--- config.mk ---
export PLATFORM = ihp-sg13g2
export DESIGN_NAME = uart_rx_flat
export DESIGN_NICKNAME = d
export VERILOG_FILES = /design/src/rtl/uart_pkg.sv /design/src/rtl/uart_rx_if.sv /design/src/rtl/uart_sync2.sv /design/src/rtl/uart_rx.sv /design/src/flat_wrapper.sv
export SDC_FILE = /design/constraint.sdc
export NUM_CORES = 1
export LEC_CHECK = 0
export BUFFER_PORTS_ARGS = -buffer_cell sg13g2_buf_2
export CAP_MARGIN = 0
export CORE_ASPECT_RATIO = 1.2
export CORE_MARGIN = 17
export CORE_UTILIZATION = 30
export CTS_CLUSTER_DIAMETER = 100
export DETAILED_ROUTE_END_ITERATION = 7
export GPL_TIMING_DRIVEN = 1
export SLEW_MARGIN = 25
export SYNTH_ARGS = -nofsm -noshare
export SYNTH_HDL_FRONTEND = slang
export SYNTH_SLANG_ARGS = --single-unit
--- constraint.sdc ---
create_clock -name clk -period 1.9 [get_ports clk]
set_clock_uncertainty 0.2 [all_clocks]
set_input_delay 0.095 -clock clk [delete_from_list [all_inputs] [get_ports clk]]
set_output_delay 0.095 -clock clk [all_outputs]
set_load 0.05 [all_outputs]
--- src/rtl/uart_pkg.sv ---
// Shared UART definitions: receiver state encoding, frame width and parity helper.
// Also intended for the transmitter once it gains parity support.
package uart_pkg;

    localparam int unsigned DATA_BITS = 8;

    typedef enum logic [2:0] {
        StIdle,
        StStart,
        StData,
        StParity,
        StStop,
        StWaitHigh
    } rx_state_e;

    // Parity bit that makes the frame even (odd = 0) or odd (odd = 1).
    function automatic logic uart_parity(input logic [DATA_BITS-1:0] data, input logic odd);
        return (^data) ^ odd;
    endfunction

endpackage

--- src/rtl/uart_rx_if.sv ---
// Serial receiver bundle: RX pin in, byte plus status strobes out.
// master is the receiver side, slave is the pin driver / byte consumer.
interface uart_rx_if;
    import uart_pkg::*;

    logic                 in_DataBit;
    logic [DATA_BITS-1:0] out_DataByte;
    logic                 out_fValid;
    logic                 out_fFrameErr;
    logic                 out_fParityErr;
    logic                 out_fBusy;

    modport master (
        input  in_DataBit,
        output out_DataByte,
        output out_fValid,
        output out_fFrameErr,
        output out_fParityErr,
        output out_fBusy
    );

    modport slave (
        output in_DataBit,
        input  out_DataByte,
        input  out_fValid,
        input  out_fFrameErr,
        input  out_fParityErr,
        input  out_fBusy
    );

endinterface

--- src/rtl/uart_sync2.sv ---
// Two-flop synchronizer for a single asynchronous bit; resets to 1 (idle line level).
module uart_sync2 (
    input  logic clk,
    input  logic rst,
    input  logic d_i,
    output logic q_o
);

    logic [1:0] sync_q;

    always_ff @(posedge clk) begin
        if (rst) begin
            sync_q <= 2'b11;
        end else begin
            sync_q <= {sync_q[0], d_i};
        end
    end

    assign q_o = sync_q[1];

endmodule

--- src/rtl/uart_rx.sv ---
// 8N1 UART receiver with mid-bit sampling and break suppression.
// Define UART_RX_PARITY_EN to add a parity bit between data and stop.
module uart_rx
    import uart_pkg::*;
#(
    parameter logic [13:0] KBAUD      = 14'd10416,
    parameter logic        PARITY_ODD = 1'b0
) (
    input  logic     clk,
    input  logic     rst,
    uart_rx_if.master bus
);

    localparam int unsigned CntW = $clog2(KBAUD);
    localparam int unsigned IdxW = $clog2(DATA_BITS);
    localparam logic [CntW-1:0] HalfLoad = CntW'(KBAUD / 14'd2 - 14'd1);
    localparam logic [CntW-1:0] FullLoad = CntW'(KBAUD - 14'd1);
    localparam logic [IdxW-1:0] LastIdx  = IdxW'(DATA_BITS - 1);

    logic rx;

    uart_sync2 u_sync (
        .clk (clk),
        .rst (rst),
        .d_i (bus.in_DataBit),
        .q_o (rx)
    );

    rx_state_e            state_q, state_d;
    logic [CntW-1:0]      cnt_q, cnt_d;
    logic [IdxW-1:0]      idx_q, idx_d;
    logic [DATA_BITS-1:0] shift_q, shift_d;
    logic [DATA_BITS-1:0] byte_q, byte_d;
    logic                 valid_q, valid_d;
    logic                 ferr_q, ferr_d;
    logic                 perr_q, perr_d;
`ifdef UART_RX_PARITY_EN
    logic                 par_q, par_d;
`endif

    logic expired;
    assign expired = (cnt_q == '0);

    always_comb begin
        state_d = state_q;
        cnt_d   = cnt_q;
        idx_d   = idx_q;
        shift_d = shift_q;
        byte_d  = byte_q;
        valid_d = 1'b0;
        ferr_d  = 1'b0;
        perr_d  = 1'b0;
`ifdef UART_RX_PARITY_EN
        par_d   = par_q;
`endif
        case (state_q)
            StIdle: begin
                if (!rx) begin
                    state_d = StStart;
                    cnt_d   = HalfLoad;
                end
            end
            StStart: begin
                if (!expired) begin
                    cnt_d = cnt_q - 1'b1;
                end else if (rx) begin
                    state_d = StIdle;   // start bit was a glitch
                end else begin
                    state_d = StData;
                    cnt_d   = FullLoad;
                    idx_d   = '0;
                end
            end
            StData: begin
                if (!expired) begin
                    cnt_d = cnt_q - 1'b1;
                end else begin
                    shift_d[idx_q] = rx;
                    cnt_d          = FullLoad;
                    idx_d          = idx_q + 1'b1;
                    if (idx_q == LastIdx) begin
`ifdef UART_RX_PARITY_EN
                        state_d = StParity;
`else
                        state_d = StStop;
`endif
                    end
                end
            end
`ifdef UART_RX_PARITY_EN
            StParity: begin
                if (!expired) begin
                    cnt_d = cnt_q - 1'b1;
                end else begin
                    par_d   = rx;
                    cnt_d   = FullLoad;
                    state_d = StStop;
                end
            end
`endif
            StStop: begin
                if (!expired) begin
                    cnt_d = cnt_q - 1'b1;
                end else if (rx) begin
                    byte_d  = shift_q;
                    valid_d = 1'b1;
                    state_d = StIdle;
`ifdef UART_RX_PARITY_EN
                    perr_d  = (par_q != uart_parity(shift_q, PARITY_ODD));
`endif
                end else begin
                    ferr_d  = 1'b1;
                    state_d = StWaitHigh;
                end
            end
            StWaitHigh: begin
                // Hold off until the line idles so a break is not read as 0x00 frames.
                if (rx) begin
                    state_d = StIdle;
                end
            end
            default: state_d = StIdle;
        endcase
    end

    always_ff @(posedge clk) begin
        if (rst) begin
            state_q <= StIdle;
            cnt_q   <= '0;
            idx_q   <= '0;
            shift_q <= '0;
            byte_q  <= '0;
            valid_q <= 1'b0;
            ferr_q  <= 1'b0;
            perr_q  <= 1'b0;
`ifdef UART_RX_PARITY_EN
            par_q   <= 1'b0;
`endif
        end else begin
            state_q <= state_d;
            cnt_q   <= cnt_d;
            idx_q   <= idx_d;
            shift_q <= shift_d;
            byte_q  <= byte_d;
            valid_q <= valid_d;
            ferr_q  <= ferr_d;
            perr_q  <= perr_d;
`ifdef UART_RX_PARITY_EN
            par_q   <= par_d;
`endif
        end
    end

    assign bus.out_DataByte  = byte_q;
    assign bus.out_fValid    = valid_q;
    assign bus.out_fFrameErr = ferr_q;
    assign bus.out_fBusy     = (state_q != StIdle);
`ifdef UART_RX_PARITY_EN
    assign bus.out_fParityErr = perr_q;
`else
    // perr_q stays 0 without a parity bit; parity sense has no effect here.
    assign bus.out_fParityErr = perr_q & PARITY_ODD;
`endif

endmodule
--- src/flat_wrapper.sv ---
// flat-port wrapper written by rule: the top's interface ports become plain ports
module uart_rx_flat import uart_pkg::*;
#(
    parameter logic [13:0] KBAUD      = 14'd10416,
    parameter logic        PARITY_ODD = 1'b0
)
  (clk, rst, bus_in_DataBit, bus_out_DataByte, bus_out_fValid, bus_out_fFrameErr, bus_out_fParityErr, bus_out_fBusy);
  uart_rx_if bus_i ();
  input  logic clk;
  input  logic rst;
  input wire logic [$bits(bus_i.in_DataBit)-1:0] bus_in_DataBit;
  output wire logic [$bits(bus_i.out_DataByte)-1:0] bus_out_DataByte;
  output wire logic [$bits(bus_i.out_fValid)-1:0] bus_out_fValid;
  output wire logic [$bits(bus_i.out_fFrameErr)-1:0] bus_out_fFrameErr;
  output wire logic [$bits(bus_i.out_fParityErr)-1:0] bus_out_fParityErr;
  output wire logic [$bits(bus_i.out_fBusy)-1:0] bus_out_fBusy;
  assign bus_i.in_DataBit = bus_in_DataBit;
  assign bus_out_DataByte = bus_i.out_DataByte;
  assign bus_out_fValid = bus_i.out_fValid;
  assign bus_out_fFrameErr = bus_i.out_fFrameErr;
  assign bus_out_fParityErr = bus_i.out_fParityErr;
  assign bus_out_fBusy = bus_i.out_fBusy;
  uart_rx #(.KBAUD(KBAUD), .PARITY_ODD(PARITY_ODD)) u_core (.clk(clk), .rst(rst), .bus(bus_i));
endmodule
==> summary.md, run 1 <==
| Metric | Value |
|---|---|
| Post-CTS Resized | `0` |
| DP HPWL | `about 5 mm` |
| Ys Warns | `1` |
| Hold Vio Cnt, Final | `0` |
| Max-fanout violation count | `0` |
| DRC Markers | `0` |
| Overall Power | `about 0.0018 W` |
| IO Port Bufs | `13` |
| Detail Route Antenna Nets | `0` |
| 1st-pass router iterations | `4` |
| Clock Tree Root | `buf_4` |
| Worst path top cell family by delay | `compound AO/OA/AOI/OAI gates` |
| Fin cells | `between 300 and 400` |
| Longest Clk Path Bufs | `2` |
| Via count | `roughly 1,900` |
| Die Span X | `~140 µm` |
| Vias in the first global route | `1,913` |
| First-pass GRT wire length | `11.4 mm` |
| CP most frequent cell | `o21ai_1` |
| Post-DR wirelength/cell | `~21 µm` |
| Final Core Density | `a little over a third` |
| Antenna diode count | `0` |
| GRT overflow | `0` |
| Leak pwr | `550 nW` |
| Setup_tns | `0 ps` |
| Max stage delay on crit path | `~300 ps` |
| DP Area | `approximately 4500 µm²` |
| Fin area | `about 4700 µm²` |
| Max cap viols | `0` |
| Hold Path Depth | `1` |
| R2R depth | `5` |
| Fin crit period | `roughly 1700 ps` |
| Vias per std cell | `5.93` |
| CP startpoint kind | `flop` |
| Top-level I/O count | `15` |
| Power per cell area | `around 390 nW/µm²` |
| Largest net degree at the start of global routing | `9` |
| Final setup fails | `0` |
| Die footprint | `between 20,000 and 25,000 µm²` |
| TritonCTS buffer count | `9` |
| Main combinational cell family by area after synthesis | `simple AND/OR/NAND/NOR gates` |
| Distinct cells, synth | `37` |
| Slew @ Worst Pin | `378 ps` |
| Fmax | `603 MHz` |
| Critical-path maximum fanout | `7` |
| Routed WL | `6.75 mm` |
| Insertion delay to the later sink of the worst-skew pair | `220 ps` |
| GPL Wtd Cong | `between 0.4 and 0.5` |
| Tcrit/Tclk final | `87.3%` |
| Clock-pin slew on the worst setup and hold paths | `50 ps` |
| Critical path arrival | `~1600 ps` |
| Slew HR | `a little over four fifths` |
| CP Capture Type | `flop` |
| Post-synthesis simple-gate area fraction | `a little over a quarter` |
| Hold Crit Class | `flop to flop` |
| Core area | `13,300 µm²` |
| Compound-Gate Fraction of Synth Area | `about 16%` |
| H-tree levels | `3` |
| CTS tree | `built` |
| Initial core utilization | `a little under a third` |
| R2R Path End | `u_core.cnt_q[7]$_SDFFE_PP0P_` |
| Crit path cell chain | `nor4_2 > and4_1 > a21oi_2 > o21ai_1 > o21ai_1` |
| Clk sinks | `40` |
| Synth Instances | `260` |
| Hold Path Origin | `u_core.u_sync.sync_q[0]$_SDFF_PP1_` |
| Placed Instances | `between 300 and 400` |
| Worst r2r src | `u_core.cnt_q[0]$_SDFFE_PP0P_` |
| Slowest CP cell | `and4_1` |
| Most frequent cells in the layout | `40 x dfrbpq_1, 40 x tiehi, 29 x nand2_1` |
| RSZ-0062 raised after global routing | `no` |
| Die Y-Extent | `~160 µm` |
| TAP cells | `0` |
| Post-synthesis mux area share | `roughly 4%` |
| WS Path Type | `flop to flop` |
| Sequential share of the synthesized area | `47.5%` |
| Status | `finished, final reports clean` |
| Layout cell share with drive strength beyond 1 | `a little over a tenth` |
| Reg2reg setup slack | `roughly 240 ps` |
| Rows | `33` |
| Crit path required time | `around 1800 ps` |
| Synthesized area | `between 4000 and 5000 µm²` |
| Crit path buffers/inverters | `0` |
| Initial drt markers | `92` |
| Seq cells post-synth | `40` |
| Initial antenna violation count | `0` |
| Average size of a mapped cell | `approximately 16 µm²` |
| XOR/XNOR share of the synthesized area | `0.703%` |
| VDD IR max | `0.00300 V` |
| Tot GR Track Use | `around 4.3%` |
| Final Net Count | `331` |
| Final Slew Violations | `0` |
| Hold path endpoint | `u_core.u_sync.sync_q[1]$_SDFF_PP1_` |
| Layout area overhead | `12.9%` |
cell usage after synthesis, drive strengths merged:
cell type | n | share of area (%)
nor2b | 12 | 2.6
and4 | 1 | 0.35
a22oi | 2 | 0.53
and2 | 9 | 2.0
nand4 | 4 | 1.1
nor4 | 10 | 3.2
a21o | 6 | 1.8
buf | 16 | 4.6
and3 | 1 | 0.31
a21oi | 27 | 6.2
or3 | 4 | 1.3
nand2b | 5 | 1.1
or4 | 2 | 0.75
a221oi | 3 | 1.1
mux2 | 9 | 4.0
xor2 | 1 | 0.35
or2 | 6 | 1.3
xnor2 | 1 | 0.35
nand2 | 29 | 5.1
nand3 | 6 | 1.3
tiehi | 1 | 0.18
dfrbpq | 40 | 47
tielo | 1 | 0.18
inv | 7 | 0.92
nand3b | 2 | 0.62
nor2 | 19 | 3.3
nor3 | 8 | 1.9
o21ai | 28 | 6.2
worst max-delay path by stage:
stage                                      start                                 endpoint  slack, ps  cells after the start
finish              u_core.cnt_q[0]$_SDFFE_PP0P_             u_core.cnt_q[7]$_SDFFE_PP0P_        240                      5
global route        u_core.cnt_q[0]$_SDFFE_PP0P_  u_core.bus.out_DataByte[6]$_SDFFE_PP0P_        130                      7
CTS                 u_core.cnt_q[0]$_SDFFE_PP0P_             u_core.idx_q[2]$_SDFFE_PP0P_        160                      7
detailed placement  u_core.cnt_q[0]$_SDFFE_PP0P_             u_core.idx_q[2]$_SDFFE_PP0P_        180                      7
global placement    u_core.cnt_q[0]$_SDFFE_PP0P_             u_core.idx_q[2]$_SDFFE_PP0P_        220                      7
floorplan           u_core.cnt_q[0]$_SDFFE_PP0P_           u_core.shift_q[7]$_SDFFE_PP0P_        500                      6
stage by stage:
step,hold WS [ps],worst slack [ps]
6_report,88.3,241
5_1_grt,102,130
4_1_cts,93.0,162
3_5_place_dp,59.2,180
3_3_place_gp,51.7,219
2_1_floorplan,0.168,503
repair_timing:
item,CTS,global route
endpoints found under the setup margin,0,1
endpoints found under the hold margin,7,0
hold buffers,2,0
setup buffers,0,1
flip-flops by register name, summed over array words and instances (netlist names):
name and cells:
u_core.bus.out_fFrameErr 1, u_core.shift_q 8, u_core.idx_q 3, u_core.state_q 3, u_core.u_sync.sync_q 2, u_core.bus.out_fValid 1
u_core.bus.out_DataByte 8, u_core.cnt_q 14
layer usage:
layer   vias to the layer above  track usage [%]  wire [µm]
Metal5                        -                0          0
Metal4                        0                0        202
Metal3                       34             6.86       2960
Metal2                      859             10.9       3590
Metal1                     1039                -          -
kinds of logic (layout without fill, tap and decap cells):
| family | Yosys count | in the layout |
|---|---|---|
| AOI/OAI and AO/OA | 66 | 66 |
| xor gates and xnor gates | 2 | 2 |
| muxes | 9 | 9 |
| other | 2 | 41 |
| and+or+nand+nor | 118 | 118 |
| buffers and inverters | 23 | 50 |
| DFF | 40 | 40 |
layout make-up:
type,count,area [µm²]
Sequential cell,40,1960
Inverter,7,38.1
Tie cell,41,298
Timing Repair Buffer,34,307
Fill cell,896,8630
Multi-Input combinational cell,195,1930
Clock buffer,9,131
power breakdown:
part | internal, W | switching [W] | total, W
registers | 0.00117 | 0.0000206 | 0.00119
clock network | 0.000174 | 0.000191 | 0.000365
logic | 0.0000877 | 0.000153 | 0.000240
total | 0.00143 | 0.000364 | 0.00180
(Power assumes the default switching activity.)
==> inputs of run 2 (changes only) <==
==> constraint.sdc (replaced) <==
create_clock -name clk -period 1.9 [get_ports clk]
set_clock_uncertainty 0.2 [all_clocks]
set_input_delay 0.19 -clock clk [delete_from_list [all_inputs] [get_ports clk]]
set_output_delay 0.19 -clock clk [all_outputs]
set_load 0.05 [all_outputs]
==> run 2 against run 1 <==
Against the previous run: utilization is 0.11 points lower; routed wire length is 1.2% higher; register-to-register slack worse by 140 ps; highest routed layer unchanged; critical path depth is 2 higher; sequential power hardly changed; combinational power is 3% lower; sequential cell count stayed put; sequential share of layout area is 0.13 points higher; final area is 0.31% lower; maximum frequency is 7.7% lower; clock-buffer cell count stayed put; via count is 0.26% higher.
==> summary.md, run 2 (synthesis results as in run 1) <==
| Metric | Value |
|---|---|
| Hold Vio Cnt, Final | `0 (unchanged)` |
| CP startpoint kind | `flop` |
| Insertion delay to the later sink of the worst-skew pair | `230 ps (about the same)` |
| DP HPWL | `5.22 mm (+3.3%)` |
| IO Port Bufs | `13 (unchanged)` |
| Hold slack | `90.9 ps (+2.56 ps)` |
| Routed WL | `6.84 mm (+1.2%)` |
| Post-DR wirelength/cell | `21.0 µm (+1.5%)` |
| Slew @ Worst Pin | `374 ps (-3.39 ps)` |
| Hold Crit Class | `flop to flop` |
| WS Path Type | `flop to flop` |
| Layout area overhead | `12.5%` |
| Die Span X | `141 µm (unchanged)` |
| Vias per std cell | `5.96 (+0.57%)` |
| Fmax | `557 MHz (-7.7%)` |
| Initial antenna violation count | `0 (unchanged)` |
| FILL cells | `884 (-1.3%)` |
| Largest net degree at the start of global routing | `9 (unchanged)` |
| Critical-path maximum fanout | `8 (+1)` |
| Die footprint | `22,900 µm² (unchanged)` |
| Setup_tns | `0 ps (unchanged)` |
| Via count | `1,937 (+0.26%)` |
| Core area | `13,300 µm² (unchanged)` |
| Top-level I/O count | `15 (unchanged)` |
| DRC Markers | `0 (unchanged)` |
| CP Capture Type | `flop` |
| GPL Wtd Cong | `0.437 (unchanged)` |
| Fin crit period | `1800 ps (+138 ps)` |
| Status | `finished, final reports clean` |
| Register area | `1960 µm² (unchanged)` |
| Vias in the first global route | `1,937 (+1.3%)` |
| Max FFs per register | `14 (unchanged)` |
| 1st-pass router iterations | `4 (unchanged)` |
| Rows | `33 (unchanged)` |
| Max-fanout violation count | `0 (unchanged)` |
| Tcrit/Tclk final | `94.5% (+7.2 points)` |
| Final Net Count | `330 (-0.30%)` |
| Overall Power | `0.00179 W (-0.15%)` |
| Most frequent cells in the layout | `40 x dfrbpq_1, 40 x tiehi, 29 x nand2_1` |
| Critical path arrival | `1710 ps (+160 ps)` |
| Biggest register | `u_core.cnt_q` |
| DP Worst Slack | `143 ps (-37.1 ps)` |
| VDD IR max | `0.00338 V (+13%)` |
| Initial core utilization | `31.1% (unchanged)` |
| CTS tree | `built` |
| Longest Clk Path Bufs | `2 (unchanged)` |
| First-pass GRT wire length | `11.6 mm (+2.3%)` |
| H-tree levels | `3 (unchanged)` |
| TAP cells | `0 (unchanged)` |
| GRT overflow | `0 (unchanged)` |
| Final worst slack | `104 ps (-138 ps)` |
| Leak pwr | `552 nW (+0.30%)` |
| Final setup fails | `0 (unchanged)` |
| Clock Tree Root | `buf_4` |
| Detail Route Antenna Nets | `0 (unchanged)` |
| TritonCTS buffer count | `9 (unchanged)` |
| Slew HR | `85.1% (+0.14 points)` |
| Layout cell share with drive strength beyond 1 | `10.2% (-0.28 points)` |
| Clk sinks | `40 (unchanged)` |
| Crit path required time | `1810 ps (+20 ps)` |
| Final Slew Violations | `0 (unchanged)` |
| RSZ-0062 raised after global routing | `no` |
| Initial drt markers | `127 (+38%)` |
| Die Y-Extent | `162 µm (unchanged)` |
| Clock-pin slew on the worst setup and hold paths | `50 ps (about the same)` |
| Max cap viols | `0 (unchanged)` |
| Power per cell area | `386 nW/µm² (+0.16%)` |
| Tot GR Track Use | `4.42% (+0.088 points)` |
| Post-CTS Resized | `0 (unchanged)` |
| Multi-input gate area | `1930 µm² (unchanged)` |
| Antenna diode count | `0 (unchanged)` |
run 2: timing repair:
item	CTS	global route
endpoints found under the hold margin	4	0
hold buffers	2	0
setup buffers	0	0
run 2: final cells by class:
cell class	instances	area share, %
clock buffer	9	2.81
tie	41	6.41
multi-input combinational	195	41.5
sequential	40	42.2
timing repair buffer	33	6.29
inverter	7	0.820
run 2: path summary, 6_finish.rpt:
kind	startpoint	endpoint	slack (ps)	depth (start not counted)
setup / recovery	u_core.cnt_q[0]$_SDFFE_PP0P_	u_core.idx_q[2]$_SDFFE_PP0P_	100	7
hold reg to reg	u_core.u_sync.sync_q[0]$_SDFF_PP1_	u_core.u_sync.sync_q[1]$_SDFF_PP1_	90	1
setup reg to reg	u_core.cnt_q[0]$_SDFFE_PP0P_	u_core.idx_q[2]$_SDFFE_PP0P_	100	7
hold / removal	u_core.u_sync.sync_q[0]$_SDFF_PP1_	u_core.u_sync.sync_q[1]$_SDFF_PP1_	90	1
run 2: metrics by stage:
stage	instances	util, %	cell area (µm²)
2_1_floorplan	299	-	4410
3_3_place_gp	314	33.7	4480
3_5_place_dp	314	33.7	4480
4_1_cts	325	34.9	4640
5_1_grt	325	34.9	4640
6_report	325	34.9	4640
run 2: worst max-delay path: stages (launching register included):
cell      delay (ps)
dfrbpq_1         240
nor4_2           250
nand4_1          350
buf_1            150
buf_1            140
nor4_1           180
o21ai_1           80
a21oi_1           80
run 2: report_power, final:
group          switching (W)  internal (W)
clock               0.000197      0.000174
sequential         0.0000204       0.00117
combinational       0.000151     0.0000812
run 2: per-layer routing:
layer	GRT usage, %	routed length (µm)
Metal5	0	0
Metal4	0	353
Metal3	6.73	2870
Metal2	11.5	3610
